## config.mk

```make
export PLATFORM = asap7
export DESIGN_NAME = spi_xfer_arbiter_flat
export DESIGN_NICKNAME = d
export VERILOG_FILES = /design/src/rtl/spi_xfer_arbiter_if.sv /design/src/rtl/spi_xfer_arbiter.sv /design/src/flat_wrapper.sv
export SDC_FILE = /design/constraint.sdc
export NUM_CORES = 1
export LEC_CHECK = 0
export ABC_AREA = 1
export BUFFER_PORTS_ARGS = -buffer_cell BUFx2_ASAP7_75t_R
export CAP_MARGIN = 15
export CELL_PAD_IN_SITES_DETAIL_PLACEMENT = 2
export CELL_PAD_IN_SITES_GLOBAL_PLACEMENT = 2
export CORE_ASPECT_RATIO = 1.25
export CORE_MARGIN = 2
export CORE_UTILIZATION = 30
export CORNER = BC
export CTS_CLUSTER_SIZE = 25
export DETAILED_ROUTE_END_ITERATION = 16
export GPL_ROUTABILITY_DRIVEN = 0
export PLACE_DENSITY = 0.87
export RECOVER_POWER = 100
export SYNTH_ARGS = -nofsm -noshare
export SYNTH_HDL_FRONTEND = slang
export SYNTH_SLANG_ARGS = --single-unit
```

## constraint.sdc

```tcl
# times in ps, capacitances in fF
create_clock -name clk -period 710 [get_ports clk]
set_input_delay 35.5 -clock clk [delete_from_list [all_inputs] [get_ports clk]]
set_output_delay 35.5 -clock clk [all_outputs]
set_load 2 [all_outputs]
```

## src/rtl/spi_xfer_arbiter_if.sv

```systemverilog
// Requester-side and SPI-master-side signals of the shared SPI transfer arbiter.
// The arbiter takes the slave modport; the requesters/master model take the master modport.
interface spi_xfer_arbiter_if #(
    parameter int NUM_REQ    = 4,
    parameter int DATA_WIDTH = 16,
    parameter int NUM_SLAVES = 4,
    parameter int SLV_IDX_W  = 2
);
    localparam int GID_W = (NUM_REQ > 1) ? $clog2(NUM_REQ) : 1;

    logic [NUM_REQ-1:0]            req_valid;
    logic [NUM_REQ-1:0]            req_ready;
    logic [NUM_REQ*DATA_WIDTH-1:0] req_data;
    logic [NUM_REQ*SLV_IDX_W-1:0]  req_slave;
    logic [NUM_REQ-1:0]            rsp_valid;
    logic [DATA_WIDTH-1:0]         rsp_data;
    logic                          rsp_error;
    logic [GID_W-1:0]              grant_id;
    logic                          m_start;
    logic [DATA_WIDTH-1:0]         m_tx_data;
    logic [NUM_SLAVES-1:0]         m_slave_sel;
    logic                          m_busy;
    logic                          m_done;
    logic [DATA_WIDTH-1:0]         m_rx_data;

    modport slave (
        input  req_valid, req_data, req_slave, m_busy, m_done, m_rx_data,
        output req_ready, rsp_valid, rsp_data, rsp_error, grant_id,
               m_start, m_tx_data, m_slave_sel
    );

    modport master (
        output req_valid, req_data, req_slave, m_busy, m_done, m_rx_data,
        input  req_ready, rsp_valid, rsp_data, rsp_error, grant_id,
               m_start, m_tx_data, m_slave_sel
    );
endinterface

```

## src/rtl/spi_xfer_arbiter.sv

```systemverilog
// Round-robin sharing of one SPI master among NUM_REQ requesters, one word transfer at a time.
// Accept->m_start 1 cycle (master idle), m_done->rsp 1 cycle; req_ready only in IDLE, m_start held off while m_busy.
module spi_xfer_arbiter #(
    parameter int NUM_REQ        = 4,
    parameter int DATA_WIDTH     = 16,
    parameter int NUM_SLAVES     = 4,
    parameter int SLV_IDX_W      = 2,
    parameter int TIMEOUT_CYCLES = 4096
) (
    input logic              clk,
    input logic              rst_n,
    spi_xfer_arbiter_if.slave bus
);
    localparam int GID_W = (NUM_REQ > 1) ? $clog2(NUM_REQ) : 1;
    localparam int CNT_W = $clog2(TIMEOUT_CYCLES);

    typedef enum logic [1:0] {IDLE, LAUNCH, WAIT_DONE, RESPOND} state_t;

    state_t                state, state_nxt;
    logic [GID_W-1:0]      last_grant;
    logic [GID_W-1:0]      grant;
    logic [GID_W-1:0]      win_idx;
    logic                  win_vld;
    logic [DATA_WIDTH-1:0] win_dat;
    logic [SLV_IDX_W-1:0]  win_slv;
    logic                  slv_ok;
    logic [DATA_WIDTH-1:0] tx_q;
    logic [DATA_WIDTH-1:0] rx_q;
    logic [SLV_IDX_W-1:0]  slv_q;
    logic                  err_q;
    logic [CNT_W-1:0]      cnt;
    logic                  tmo;

    // Scan from last_grant+1 upward; descending loop lets the nearest requester win.
    always_comb begin
        win_vld = 1'b0;
        win_idx = '0;
        for (int k = NUM_REQ; k >= 1; k--) begin
            if (bus.req_valid[GID_W'((int'(last_grant) + k) % NUM_REQ)]) begin
                win_vld = 1'b1;
                win_idx = GID_W'((int'(last_grant) + k) % NUM_REQ);
            end
        end
    end

    assign win_dat = bus.req_data[int'(win_idx)*DATA_WIDTH +: DATA_WIDTH];
    assign win_slv = bus.req_slave[int'(win_idx)*SLV_IDX_W +: SLV_IDX_W];
    assign slv_ok  = int'(win_slv) < NUM_SLAVES;

    // Counter is cleared on leaving LAUNCH, so it reads (cycles since m_start - 1);
    // firing at TIMEOUT_CYCLES-2 puts the error response TIMEOUT_CYCLES after m_start.
    assign tmo = (cnt == CNT_W'(TIMEOUT_CYCLES - 2));

    always_ff @(posedge clk or negedge rst_n) begin
        if (!rst_n) begin
            state <= IDLE;
        end else begin
            state <= state_nxt;
        end
    end

    always_comb begin
        state_nxt   = state;
        bus.m_start = 1'b0;
        case (state)
            IDLE: begin
                if (win_vld) begin
                    state_nxt = slv_ok ? LAUNCH : RESPOND;
                end
            end
            LAUNCH: begin
                if (!bus.m_busy) begin
                    bus.m_start = 1'b1;
                    state_nxt   = WAIT_DONE;
                end
            end
            WAIT_DONE: begin
                if (bus.m_done || tmo) begin
                    state_nxt = RESPOND;
                end
            end
            RESPOND: state_nxt = IDLE;
            default: state_nxt = IDLE;
        endcase
    end

    always_ff @(posedge clk or negedge rst_n) begin
        if (!rst_n) begin
            last_grant <= GID_W'(NUM_REQ - 1);
            grant      <= '0;
            tx_q       <= '0;
            rx_q       <= '0;
            slv_q      <= '0;
            err_q      <= 1'b0;
            cnt        <= '0;
        end else begin
            case (state)
                IDLE: begin
                    if (win_vld) begin
                        grant <= win_idx;
                        tx_q  <= win_dat;
                        slv_q <= win_slv;
                        rx_q  <= '0;
                        err_q <= !slv_ok;
                    end
                end
                LAUNCH: cnt <= '0;
                WAIT_DONE: begin
                    cnt <= cnt + 1'b1;
                    if (bus.m_done) begin
                        rx_q  <= bus.m_rx_data;
                        err_q <= 1'b0;
                    end else if (tmo) begin
                        rx_q  <= '0;
                        err_q <= 1'b1;
                    end
                end
                RESPOND: last_grant <= grant;
                default: ;
            endcase
        end
    end

    always_comb begin
        bus.req_ready = '0;
        bus.rsp_valid = '0;
        bus.m_slave_sel = '0;
        if (state == IDLE && win_vld) begin
            bus.req_ready[win_idx] = 1'b1;
        end
        if (state == RESPOND) begin
            bus.rsp_valid[grant] = 1'b1;
        end
        // Out-of-range indices decode to no select at all.
        for (int i = 0; i < NUM_SLAVES; i++) begin
            bus.m_slave_sel[i] = (state != IDLE) && (int'(slv_q) == i);
        end
    end

    assign bus.rsp_data  = (state == RESPOND) ? rx_q : '0;
    assign bus.rsp_error = (state == RESPOND) ? err_q : 1'b0;
    assign bus.m_tx_data = (state != IDLE) ? tx_q : '0;
    assign bus.grant_id  = grant;
endmodule

```

## src/flat_wrapper.sv

```systemverilog
// flat-port wrapper written by rule: the top's interface ports become plain ports
module spi_xfer_arbiter_flat 
#(
    parameter int NUM_REQ        = 4,
    parameter int DATA_WIDTH     = 16,
    parameter int NUM_SLAVES     = 4,
    parameter int SLV_IDX_W      = 2,
    parameter int TIMEOUT_CYCLES = 4096
)
  (clk, rst_n, bus_req_valid, bus_req_data, bus_req_slave, bus_m_busy, bus_m_done, bus_m_rx_data, bus_req_ready, bus_rsp_valid, bus_rsp_data, bus_rsp_error, bus_grant_id, bus_m_start, bus_m_tx_data, bus_m_slave_sel);
  spi_xfer_arbiter_if #(.NUM_REQ(NUM_REQ), .DATA_WIDTH(DATA_WIDTH), .NUM_SLAVES(NUM_SLAVES), .SLV_IDX_W(SLV_IDX_W)) bus_i ();
  input logic clk;
  input logic rst_n;
  input wire logic [$bits(bus_i.req_valid)-1:0] bus_req_valid;
  input wire logic [$bits(bus_i.req_data)-1:0] bus_req_data;
  input wire logic [$bits(bus_i.req_slave)-1:0] bus_req_slave;
  input wire logic [$bits(bus_i.m_busy)-1:0] bus_m_busy;
  input wire logic [$bits(bus_i.m_done)-1:0] bus_m_done;
  input wire logic [$bits(bus_i.m_rx_data)-1:0] bus_m_rx_data;
  output wire logic [$bits(bus_i.req_ready)-1:0] bus_req_ready;
  output wire logic [$bits(bus_i.rsp_valid)-1:0] bus_rsp_valid;
  output wire logic [$bits(bus_i.rsp_data)-1:0] bus_rsp_data;
  output wire logic [$bits(bus_i.rsp_error)-1:0] bus_rsp_error;
  output wire logic [$bits(bus_i.grant_id)-1:0] bus_grant_id;
  output wire logic [$bits(bus_i.m_start)-1:0] bus_m_start;
  output wire logic [$bits(bus_i.m_tx_data)-1:0] bus_m_tx_data;
  output wire logic [$bits(bus_i.m_slave_sel)-1:0] bus_m_slave_sel;
  assign bus_i.req_valid = bus_req_valid;
  assign bus_i.req_data = bus_req_data;
  assign bus_i.req_slave = bus_req_slave;
  assign bus_i.m_busy = bus_m_busy;
  assign bus_i.m_done = bus_m_done;
  assign bus_i.m_rx_data = bus_m_rx_data;
  assign bus_req_ready = bus_i.req_ready;
  assign bus_rsp_valid = bus_i.rsp_valid;
  assign bus_rsp_data = bus_i.rsp_data;
  assign bus_rsp_error = bus_i.rsp_error;
  assign bus_grant_id = bus_i.grant_id;
  assign bus_m_start = bus_i.m_start;
  assign bus_m_tx_data = bus_i.m_tx_data;
  assign bus_m_slave_sel = bus_i.m_slave_sel;
  spi_xfer_arbiter #(.NUM_REQ(NUM_REQ), .DATA_WIDTH(DATA_WIDTH), .NUM_SLAVES(NUM_SLAVES), .SLV_IDX_W(SLV_IDX_W), .TIMEOUT_CYCLES(TIMEOUT_CYCLES)) u_core (.clk(clk), .rst_n(rst_n), .bus(bus_i));
endmodule
```

==> results of run 1 <==
registers in the layout (all words and copies together) (netlist names):
| name | count |
|---|---|
| u_core.slv_q | 2 |
| u_core.rx_q | 16 |
| u_core.bus.grant_id | 2 |
| u_core.tx_q | 16 |
| u_core.last_grant | 2 |
| u_core.cnt | 12 |
| u_core.err_q | 1 |
| u_core.state | 2 |
through the flow:
| stage | std cells | util [%] | area [um^2] | setup slack (ps) |
|---|---|---|---|---|
| after CTS | 808 | 39.5 | 76.4 | 192 |
| after floorplan | 550 | - | 62.3 | 443 |
| after detailed placement | 784 | 38.2 | 74.0 | 246 |
| final | 808 | 39.4 | 76.2 | 169 |
| after global placement | 784 | 38.2 | 74.0 | 260 |
| after global routing | 808 | 39.4 | 76.2 | 150 |
area by class of cell:
class	instances	area share (%)
multi-input combinational	359	45.7
tie	53	3.04
inverter	61	3.54
sequential	53	26.4
clock inverter	3	1.01
tap	114	4.36
timing repair buffer	160	15.3
clock buffer	5	0.669
synth_stat cells:
cell	instances
NOR2x1_ASAP7_75t_R	98
NAND2x1_ASAP7_75t_R	69
INVx1_ASAP7_75t_R	59
DFFASRHQNx1_ASAP7_75t_R	53
AOI21x1_ASAP7_75t_R	48
OAI21x1_ASAP7_75t_R	45
AO21x1_ASAP7_75t_R	31
AND3x1_ASAP7_75t_R	26
BUFx2_ASAP7_75t_R	19
AND2x2_ASAP7_75t_R	18
NAND2x2_ASAP7_75t_R	4
AO32x1_ASAP7_75t_R	3
OA21x2_ASAP7_75t_R	3
OR4x1_ASAP7_75t_R	3
AO22x1_ASAP7_75t_R	2
BUFx3_ASAP7_75t_R	2
BUFx6f_ASAP7_75t_R	2
INVx3_ASAP7_75t_R	2
NOR2x2_ASAP7_75t_R	2
XNOR2x2_ASAP7_75t_R	2
AND4x1_ASAP7_75t_R	1
AND5x1_ASAP7_75t_R	1
BUFx12f_ASAP7_75t_R	1
OR3x1_ASAP7_75t_R	1
OR5x1_ASAP7_75t_R	1
TIEHIx1_ASAP7_75t_R	1
XOR2x2_ASAP7_75t_R	1
cells by family after synthesis:
family | count (synthesis) | share of synthesized area (%)
simple gates | 224 | 33.4
other cells | 1 | 0.0729
flops | 53 | 33.5
xor+xnor | 3 | 0.802
compound gates | 132 | 24.1
buf+inv | 85 | 8.07
power by group:
group / leakage, nW / internal, W / total [W] / switching, W
Clock: 0.672 / 0.0000216 / 0.0000651 / 0.0000435
Combinational: 30.7 / 0.000261 / 0.000720 / 0.000459
Sequential: 5.77 / 0.000158 / 0.000204 / 0.0000458
Total: 37.2 / 0.000441 / 0.000989 / 0.000548
worst reg2reg max path: stages (launching register included):
cell and delay, ps:
DFFASRHQNx1_ASAP7_75t_R 100, INVx1_ASAP7_75t_R 52, NAND2x1_ASAP7_75t_R 25, AND2x2_ASAP7_75t_R 21, NAND2x1_ASAP7_75t_R 11, OR4x1_ASAP7_75t_R 26, NAND2x1_ASAP7_75t_R 63, INVx1_ASAP7_75t_R 110
NOR2x1_ASAP7_75t_R 29, AOI21x1_ASAP7_75t_R 12, NAND2x1_ASAP7_75t_R 14
cell usage in the layout, fill, tap and decap left out, drive strengths merged, types with 2 or more instances in the layout:
master	Yosys	layout
DFFASRHQN	53	53
OR4	3	3
NAND2	73	73
AO32	3	3
AO22	2	2
BUF	24	165
AND3	26	26
NOR2	100	100
OAI21	45	45
CKINVDC	0	2
AO21	31	31
XNOR2	2	2
INV	61	62
TIEHI	1	53
AND2	18	18
AOI21	48	48
OA21	3	3
layer usage:
| metal | wire length (um) | track usage, % | vias up |
|---|---|---|---|
| M1 | - | - | 1925 |
| M2 | 603 | 11.8 | 2637 |
| M3 | 863 | 13.6 | 258 |
| M4 | 258 | 5.05 | 72 |
| M5 | 75 | 1.85 | 0 |
| M6 | 0 | 0 | 0 |
| M7 | 0 | 0 | - |
worst max-delay path by stage:
| stage | startpoint | end | slack [ps] | cells past startpoint |
|---|---|---|---|---|
| after floorplan | u_core.last_grant[0]$_DFFE_PN1P_ | bus_req_ready[1] | 443 | 12 |
| after global placement | u_core.last_grant[0]$_DFFE_PN1P_ | bus_req_ready[3] | 260 | 9 |
| after detailed placement | u_core.last_grant[0]$_DFFE_PN1P_ | bus_req_ready[1] | 246 | 9 |
| after CTS | u_core.last_grant[0]$_DFFE_PN1P_ | bus_req_ready[1] | 192 | 9 |
| after global routing | u_core.last_grant[0]$_DFFE_PN1P_ | bus_req_ready[1] | 150 | 9 |
| final | u_core.last_grant[0]$_DFFE_PN1P_ | bus_req_ready[1] | 169 | 9 |
==> results list, run 1 <==
* Outcome: finished clean
- The signal on the critical path passes through INVx1 -> NAND2x1 -> AND2x2 -> NAND2x1 -> OR4x1 -> NAND2x1 -> INVx1 -> AND3x1 -> BUFx2.
- Summing all multi-input logic gate instances after layout gives between 30 and 40 um^2.
- For this run, design rule violations remaining after detail routing come to 0.
- The number of hold violations in the final report came to 0.
- DRT Wirelength: roughly 1.8 mm
* Slowest library cell on the worst path: INVx1_ASAP7_75t_R
- Total chip power: 0.000989 W
* Vertical die dimension: 19.8 um
* Setup TNS after final layout: 0 ps
- Global-route total usage across every layer: 6.58%
- Category of the worst setup path launch point: flop
- For the worst-skew pair, the clock arrives at the later sink with an insertion delay of 46 ps.
- From left edge to right edge, the die measures 16.6 um.
* Register clock-pin slew on the reported worst setup and hold paths: 25 ps
- Synthesis produced a netlist whose cell count is about 500.
* Total global routing overflow: 0
- Across all register-to-register paths, the minimum setup slack is about 240 ps.
- Maximum number of pins on one net before global-route repair: 54
- Part of the cycle the worst path needs: ~76%
- The netlist uses 27 different library cells.
- TritonCTS built the clock tree.
* Hold-critical path endpoint: u_core.state[0]$_DFFE_PN0P_
- Reg-to-reg critical path startpoint: u_core.last_grant[0]$_DFFE_PN1P_
- Mapped cell area: 60.0 um^2
- The worst hold path passes through 2 cells.
- Die area: 330 um^2
* FF-to-FF End: u_core.tx_q[6]$_DFFE_PN0P_
* Num ports: 144
- Layout Area Growth over Synthesis: 27.1%
* Number of setup violations in the final report: 0
* Yosys warning count: 1
- After synthesis the netlist holds a flip-flop and latch count of 53.
- Kind of cell with the highest combined delay on the critical path: simple AND/OR/NAND/NOR gates
- Buffers inserted during clock tree synthesis total 5.
- Worst-case clock skew: around 3.2 ps
* Combined buffer and inverter count along the critical path: 3
- Total power per unit cell area: 13,000 mW/mm^2
* Maximum resistive drop on vdd: 0.00500 V
* Min Clock Period, post-route: approximately 540 ps
- The tree is rooted in a BUFx4_ASAP7_75t_R.
* Count of clock tree sinks: 53
- Data on the critical path arrives at its endpoint at around 510 ps.
- The routed layout has 4,892 vias.
* P_leak: 37.2 nW
- Number of maximum-capacitance violations: 0
- Estimated wirelength of the detail-placed design: 1.47 mm
- Dividing the detail-routed wire length by the instance count gives 2.23 um.
- Path type of the worst setup path: flop to output pin
- The first global-routing pass estimated 2.77 mm of wire.
* Longest individual stage delay on the worst path: 107 ps
- Register area: 20.1 um^2
* Via/cell ratio: 6.05
- Number of detailed-route iterations in the first pass: 4
* Post-DRT Antenna Nets: 0
* Min-delay src: bus_m_busy
* Dominant cell type by area after synthesis: DFFASRHQNx1_ASAP7_75t_R
- Sequential share of the synthesized area: 33.5%
* Setup repair after global routing missed its margin: no
- Critical Path End Type: output pin
- Worst Path Required: approximately 670 ps
* Synthesized area per cell: approximately 0.12 um^2
* Main area contributors after synthesis: DFFASRHQNx1_ASAP7_75t_R, NOR2x1_ASAP7_75t_R, NAND2x1_ASAP7_75t_R
- Number of global-route vias before repair: 5,093
- Crit Path Max Fanout: 23
- H-tree levels: 2
* Clk buf depth: 2
* Number of design-rule violations left by the first detailed-router iteration: roughly 50
- The repair_antennas step left the layout with diodes totalling 0.
* Number of gates resized after cts: 0
- In this run the post-CTS setup repair buffer count came out at 0.
- The synthesized design devotes to its leading area cell type 33.5% of total area.
- For this design, the CTS-stage hold fixing added 16 buffers.
- Fill cell total of the finished layout: 1,303
- The worst hold path belongs to the class primary input to flop.
- Peak Freq: 1850 MHz
* Transition at the pin with the smallest max-transition slack: 193 ps
* Nets: approximately 790
- For this configuration, the core starts out at a cell density of 31.0%.
- Final hold slack: 4.21 ps
- Max-Slew Margin vs Limit: 39.8%
* Worst Reg-to-Reg Cells: 10
* Std-Cell Rows: 57
- Share of layout cells above drive strength 1: 28.2%
- Core area: a little under 200 um^2
* Most prevalent standard cell on the critical path: NAND2x1_ASAP7_75t_R
- Final-report max-slew violation count: 0
* Buffers on Ports: 143
No activity file was read; power rests on OpenSTA's default activity.
==> inputs of run 2 (changes only) <==
==> constraint.sdc (replaced) <==
# times in ps, capacitances in fF
create_clock -name clk -period 550 [get_ports clk]
set_input_delay 27.5 -clock clk [delete_from_list [all_inputs] [get_ports clk]]
set_output_delay 27.5 -clock clk [all_outputs]
set_load 2 [all_outputs]
==> results list, run 2 (synthesis gave the netlist of run 1 again) <==
- Core utilization of the finished layout: 39.7% (+0.34 points)
- Register clock-pin slew on the reported worst setup and hold paths: 26 ps (about the same)
- Worst Path Required: 523 ps (-152 ps)
- The remaining global-route overflow was 0 (unchanged).
- The area of the die was 330 um^2 (unchanged).
- The static power due to leakage came to 37.6 nW (+1.1%).
- Number of maximum-capacitance violations: 0 (unchanged)
* Longest individual stage delay on the worst path: 96 ps (-11 ps)
- Global-route wire length before repair: 2.92 mm (+5.2%)
- Maximum resistive drop on vdd: 0.00424 V (-15%)
- Worst EP arrival: 458 ps (-48 ps)
* Most common cell after layout, fill and taps aside: BUFx2_ASAP7_75t_R
- The number of iterations in the first detailed-routing pass came to 4 (unchanged).
* Buffers on Ports: 143 (unchanged)
* Setup TNS after final layout: 0 ps (unchanged)
- The count of buffers added by post-CTS timing repair for setup is 0 (unchanged).
* Hold Violations, Final: 0 (unchanged)
- Post-DRT Antenna Nets: 0 (unchanged)
* Clk buf depth: 2 (unchanged)
* Layout Area Growth over Synthesis: 28.2%
* FF-to-FF End: u_core.tx_q[7]$_DFFE_PN0P_
* Setup slack, reg-to-reg: 116 ps (-119 ps)
* Setup repair after global routing missed its margin: no
* Via/cell ratio: 5.98 (-1.2%)
* Min Clock Period, post-route: 485 ps
- The global routing usage summed across all routing layers came to 6.88% (+0.30 points).
- Root buf cell: BUFx4_ASAP7_75t_R
- Num ports: 144 (unchanged)
* Core area: 194 um^2 (unchanged)
- Estimated wirelength of the detail-placed design: 1.51 mm (+3.0%)
- The final critical path takes up about nine tenths of the cycle.
- The critical path in this run is classified as flop to output pin.
- Category of the worst setup path launch point: flop
- The critical path starts at u_core.last_grant[0]$_DFFE_PN1P_.
- Vias after detailed routing: 4,889 (-0.061%)
- Peak Freq: 2060 MHz
* Placed Instance Area: 74.1 um^2 (+0.12%)
- Initial core utilization: 31.0% (unchanged)
- The total clock sinks was 53 (unchanged).
- Number of gates resized after cts: 0 (unchanged)
- The setup-violating endpoint count in the final report came to 0 (unchanged).
- Type of the tightest min-delay check: primary input to flop
- The total instance count after detailed placement is 785 (+0.13%).
- Min-delay src: bus_req_data[31]
- Worst-case clock skew: 3.57 ps (+0.398 ps)
- H-tree levels: 2 (unchanged)
* Number of stages on the worst hold path: 5 (+3)
- The startpoint identified for the worst register-to-register timing path is u_core.last_grant[0]$_DFFE_PN1P_.
- Drc violations: 0 (unchanged)
- The number of global-route vias before repair came to 5,232 (+2.7%).
- Count of non-filler cells in the finished layout: 817 (+1.1%)
- The number of pins exceeding their max-slew limit in the final report is 0 (unchanged).
- Most used cells in the layout excluding fill and tap cells: BUFx2_ASAP7_75t_R, NOR2x1_ASAP7_75t_R, NAND2x1_ASAP7_75t_R
* Crit Path Max Fanout: 18 (-22%)
- The post-route cell area was 76.9 um^2 (+0.86%).
- Number of CTS-inserted buffers: 5 (unchanged)
- The slew at the pin closest to its max-slew limit was 200 ps (+7.61 ps).
- Clock latency at the later pin of the worst-skew pair: 46 ps (about the same)
- Worst Reg-to-Reg Cells: 10 (unchanged)
* Std-Cell Rows: 57 (unchanged)
- Width of the chip: 16.6 um (unchanged)
* Share of layout cells above drive strength 1: 29.2% (+0.92 points)
- The slowest stage of the critical path is the DFFASRHQNx1_ASAP7_75t_R cell.
- Hold-critical path endpoint: u_core.tx_q[15]$_DFFE_PN0P_
- STA classifies the critical path endpoint as an output pin.
- Routed WL per cell: 2.28 um (+2.2%)
* TritonCTS clock tree: built
* Number of design-rule violations left by the first detailed-router iteration: 127 (+160%)
* Vertical die dimension: 19.8 um (unchanged)
* Number of buffers inserted for hold repair after clock tree synthesis: 21 (+5)
- The largest registers in the layout are u_core.rx_q (16), u_core.tx_q (16), u_core.cnt (12).
- Most prevalent standard cell on the critical path: NOR2x1_ASAP7_75t_R
- The pin count of the biggest net entering global routing came to 54 (unchanged).
- The net count reported at finish is 798 (+1.1%).
* Max-Slew Margin vs Limit: 37.4% (-2.4 points)
* DRT Wirelength: 1.86 mm (+3.3%)
- The signal on the critical path passes through INVx1 -> NAND2x1 -> AOI21x1 -> NOR2x1 -> AOI21x1 -> NOR2x1 -> NOR2x1 -> AND3x1 -> BUFx2.
- The power per standard cell area was 16,700 mW/mm^2 (+29%).
- Total chip power: 0.00129 W (+30%)
* Number of antenna cells inserted: 0 (unchanged)
- The run finished with clean final reports.
run 2: cell types whose count changed in the layout (fill, tap and decap cells not counted):
cell	change
BUFx2_ASAP7_75t_R	+9
run 2: worst max-delay path by stage:
| stage | end | slack [ps] |
|---|---|---|
| after CTS | bus_req_ready[1] | 96 |
| after detailed placement | bus_req_ready[1] | 150 |
| final | bus_req_ready[1] | 65 |
| after floorplan | bus_req_ready[1] | 291 |
| after global placement | bus_req_ready[1] | 161 |
| after global routing | bus_req_ready[1] | 43 |
run 2: critical path: cells and delay by family, from the launching register on:
| kind | cells | cell delay (ps) |
|---|---|---|
| buffers and inverters | 2 | 71 |
| DFF | 1 | 96 |
| and+or+nand+nor | 5 | 194 |
| AOI/OAI and AO/OA | 2 | 37 |
run 2: area by class of cell:
cell class / instances / area [um^2]
multi-input combinational: 359 / 34.8
fill: 1297 / 117
timing repair buffer: 169 / 12.3
tap: 114 / 3.32
sequential: 53 / 20.1
clock buffer: 5 / 0.510
tie: 53 / 2.32
clock inverter: 3 / 0.773
inverter: 61 / 2.70
run 2: where the power goes:
group	internal [W]	leakage (nW)	switching, W
registers	0.000204	5.77	0.0000599
clock network	0.0000279	0.672	0.0000571
logic	0.000342	31.1	0.000596
run 2: per-stage QoR:
step / setup slack [ps] / hold WS [ps]
5_1_grt: 42.6 / 0.0200
3_3_place_gp: 161 / 42.5
4_1_cts: 95.9 / 0.0604
2_1_floorplan: 291 / 1.71
6_report: 64.8 / 0.896
3_5_place_dp: 150 / 42.6
run 2: routing by layer:
| layer | GRT usage, % | vias up | wire [um] |
|---|---|---|---|
| M2 | 12.2 | 2650 | 616 |
| M7 | 0 | - | 0 |
| M1 | - | 1943 | - |
| M5 | 1.64 | 0 | 72 |
| M3 | 14.8 | 229 | 929 |
| M4 | 4.92 | 67 | 241 |
| M6 | 0 | 0 | 0 |
==> inputs of run 3 (changes only) <==
--- a/config.mk
+++ b/config.mk
@@ -17,7 +17,7 @@
 export CTS_CLUSTER_SIZE = 25
 export DETAILED_ROUTE_END_ITERATION = 16
 export GPL_ROUTABILITY_DRIVEN = 0
-export PLACE_DENSITY = 0.87
+export PLACE_DENSITY = 0.78
 export RECOVER_POWER = 100
 export SYNTH_ARGS = -nofsm -noshare
 export SYNTH_HDL_FRONTEND = slang
==> results list, run 3 (synthesis gave the netlist of run 1 again) <==
- Drc violations: 0 (unchanged)
- Peak Freq: 2070 MHz (+0.42%)
- Number of gates resized after cts: 0 (unchanged)
* Core area: 194 um^2 (unchanged)
- The clock latency of the later-clocked register in the worst-skew pair was 44 ps (-2 ps).
- Root buf cell: BUFx4_ASAP7_75t_R
- The antenna violation net count after detailed routing came to 0 (unchanged).
* Switch Pwr: 0.000707 W (-0.90%)
* Global-route wire length before repair: 2.84 mm (-2.6%)
* Comb pwr share: 73.2% (+0.3 points)
- The number of DRC markers in iteration 0 was 52 (-59%).
* Routed WL per cell: 2.27 um (-0.22%)
- Part of the total power dissipated in the clock network: 6.2% (-0.4 points)
- Int Pwr: 0.000580 W (+1.1%)
- Part of the cycle the worst path needs: 87.8% (-0.37 points)
- Setup bufs post-CTS: 0 (unchanged)
- Total global routing overflow: 0 (unchanged)
* Estimated wirelength of the detail-placed design: 1.46 mm (-3.6%)
* Critical Path End Type: output pin
* Number of CTS-inserted buffers: 5 (unchanged)
* Worst Path Required: 523 ps (about the same)
- The final period demand of the worst path came to 483 ps (-2.04 ps).
- In the final layout, the registers with the most flip-flops are u_core.rx_q (16), u_core.tx_q (16), u_core.cnt (12).
- The count of buffers from port buffering was 143 (unchanged).
* Share of layout cells above drive strength 1: 28.4% (-0.71 points)
* Total power per unit cell area: 16,900 mW/mm^2 (+1.3%)
* Number of maximum-capacitance violations: 0 (unchanged)
* Die area: 330 um^2 (unchanged)
* Layout Area Growth over Synthesis: 26.6%
* Cell Count Post-Placement: 785 (unchanged)
- The number of global-route vias before repair came to 5,125 (-2.0%).
* Std-Cell Rows: 57 (unchanged)
- Maximum resistive drop on vdd: 0.00321 V (-24%)
* Count of clock tree sinks: 53 (unchanged)
- Final-report max-slew violation count: 0 (unchanged)
- The worst setup path is launched from a flop.
* Worst EP arrival: 456 ps (-2 ps)
- Global-route total usage across every layer: 6.70% (-0.18 points)
- Max-Slew Margin vs Limit: 35.7% (-1.7 points)
- Most common cell after layout, fill and taps aside: BUFx2_ASAP7_75t_R
* Width of the chip: 16.6 um (unchanged)
- Initial core utilization: 31.0% (unchanged)
- The number of buffers inserted for hold repair after clock tree synthesis came to 17 (-19%).
* Worst-case clock skew: 2.37 ps (-1.20 ps)
- Num ports: 144 (unchanged)
- The buffer and inverter count on the worst path is 4 (+2).
- The slowest stage of the critical path is the DFFASRHQNx1_ASAP7_75t_R cell.
- The library cells used most frequently in the layout, excluding fill and tap cells, are BUFx2_ASAP7_75t_R, NOR2x1_ASAP7_75t_R, NAND2x1_ASAP7_75t_R.
- The top fanout value on the critical path came to 18 (unchanged).
* Via/cell ratio: 6.14 (+2.7%)
- Path type of the worst setup path: flop to output pin
* Kind of cell with the highest combined delay on the critical path: simple AND/OR/NAND/NOR gates
- Setup repair after global routing left no endpoint under its margin.
- Number of detailed-route iterations in the first pass: 2 (-2)
- The share of total power consumed by net switching was 54.9% (-0.49 points).
- The setup TNS after final layout came to 0 ps (unchanged).
- The worst stage delay on the critical path is 96 ps (about the same).
- Number of setup violations in the final report: 0 (unchanged)
* Outcome: finished clean
- The pin count of the biggest net entering global routing came to 54 (unchanged).
* Number of antenna cells inserted: 0 (unchanged)
* Count of non-filler cells in the finished layout: 810 (-0.86%)
- The slew at the pin closest to its max-slew limit is 206 ps (+5.35 ps).
- TritonCTS clock tree: built
- The M3 routed wirelength was 877 um (-5.6%).
* Register clock-pin slew on the reported worst setup and hold paths: 22 ps (-4 ps)
- Hold Violations, Final: 0 (unchanged)
- The routed length on M4 was 189 um (-22%).
* Setup slack after layout: 66.9 ps (+2.04 ps)
* Vertical die dimension: 19.8 um (unchanged)
* Type of the tightest min-delay check: primary input to flop
- Vias after detailed routing: 4,977 (+1.8%)
- The total routed wire length on the M2 layer is 690 um (+12%).
- Clk buf depth: 2 (unchanged)
- Nets: 791 (-0.88%)
- Pre-CTS worst setup slack: 145 ps (-5.24 ps)
- The static power due to leakage was 37.2 nW (-0.93%).
- The aggregate routed wire length came to 1.84 mm (-1.1%).
- Flop pwr share: 20.6% (about the same)
* Cells along the critical path: INVx1 -> NAND2x1 -> AND2x2 -> NAND2x1 -> AND2x2 -> INVx1 -> NAND2x2 -> INVx3 -> NOR2x1 -> AND3x1 -> BUFx2
- The CTS H-tree depth came to 2 (unchanged).
==> run 3: cell count changes in the layout (fill, tap and decap cells not counted), sizes merged <==
cell,change
CKINVDC,-2
BUF,-5
==> run 3: power groups by stage <==
| stage | combinational, W | sequential (W) | clock (W) |
|---|---|---|---|
| 2_1_floorplan | 0.000810 | 0.000250 | 0 |
| 5_1_grt | 0.000994 | 0.000269 | 0.0000861 |
| 6_report | 0.000941 | 0.000265 | 0.0000803 |
| 3_5_place_dp | 0.000942 | 0.000270 | 0 |
| 4_1_cts | 0.000947 | 0.000266 | 0.0000824 |
| 3_3_place_gp | 0.000929 | 0.000268 | 0 |
==> run 3: layout make-up <==
| type | instances | area (um^2) |
|---|---|---|
| flip-flops and latches | 53 | 20.1 |
| tie cells | 53 | 2.32 |
| well taps | 114 | 3.32 |
| clock inverters | 1 | 0.0729 |
| fillers | 1295 | 118 |
| repair buffers | 162 | 11.8 |
| multi-input cells | 359 | 34.8 |
| inverters | 61 | 2.70 |
| clock buffers | 7 | 0.758 |
==> run 3: final timing paths <==
path	startpoint	end	slack, ps	cells past startpoint
min in group asynchronous	rst_n	u_core.rx_q[0]$_DFFE_PN0P_	6	1
worst max-delay path	u_core.last_grant[0]$_DFFE_PN1P_	bus_req_ready[1]	67	11
worst max register to register	u_core.last_grant[0]$_DFFE_PN1P_	u_core.tx_q[9]$_DFFE_PN0P_	116	10
worst min register to register	u_core.cnt[2]$_DFFE_PN0P_	u_core.cnt[2]$_DFFE_PN0P_	48	1
worst min-delay path	bus_req_data[29]	u_core.tx_q[13]$_DFFE_PN0P_	3	5
max in group asynchronous	rst_n	u_core.last_grant[0]$_DFFE_PN1P_	473	1
==> run 3: layer usage <==
layer	part of all wire [%]	GRT usage, %
M2	38	13.3
M3	48	13.6
M4	10	3.67
M5	4.5	2.22
M6	0	0
M7	0	0
==> run 3: stage by stage <==
stage	area (um^2)	util [%]	hold WS [ps]	total power [W]
floorplan	62.3	-	1.71	0.00106
global placement	74.1	38.3	42.7	0.00120
detailed placement	74.1	38.3	42.8	0.00121
CTS	76.2	39.3	1.97	0.00130
global route	75.9	39.2	2.21	0.00135
finish	75.9	39.2	2.89	0.00129
==> run 3: worst reg2reg max path, stage delays in order (launching register included) <==
cell	delay, ps
DFFASRHQNx1_ASAP7_75t_R	99
INVx1_ASAP7_75t_R	53
NAND2x1_ASAP7_75t_R	25
AOI21x1_ASAP7_75t_R	11
NOR2x1_ASAP7_75t_R	13
AOI21x1_ASAP7_75t_R	19
NOR2x1_ASAP7_75t_R	49
NOR2x1_ASAP7_75t_R	85
NAND2x1_ASAP7_75t_R	43
AOI21x1_ASAP7_75t_R	13
AOI21x1_ASAP7_75t_R	11
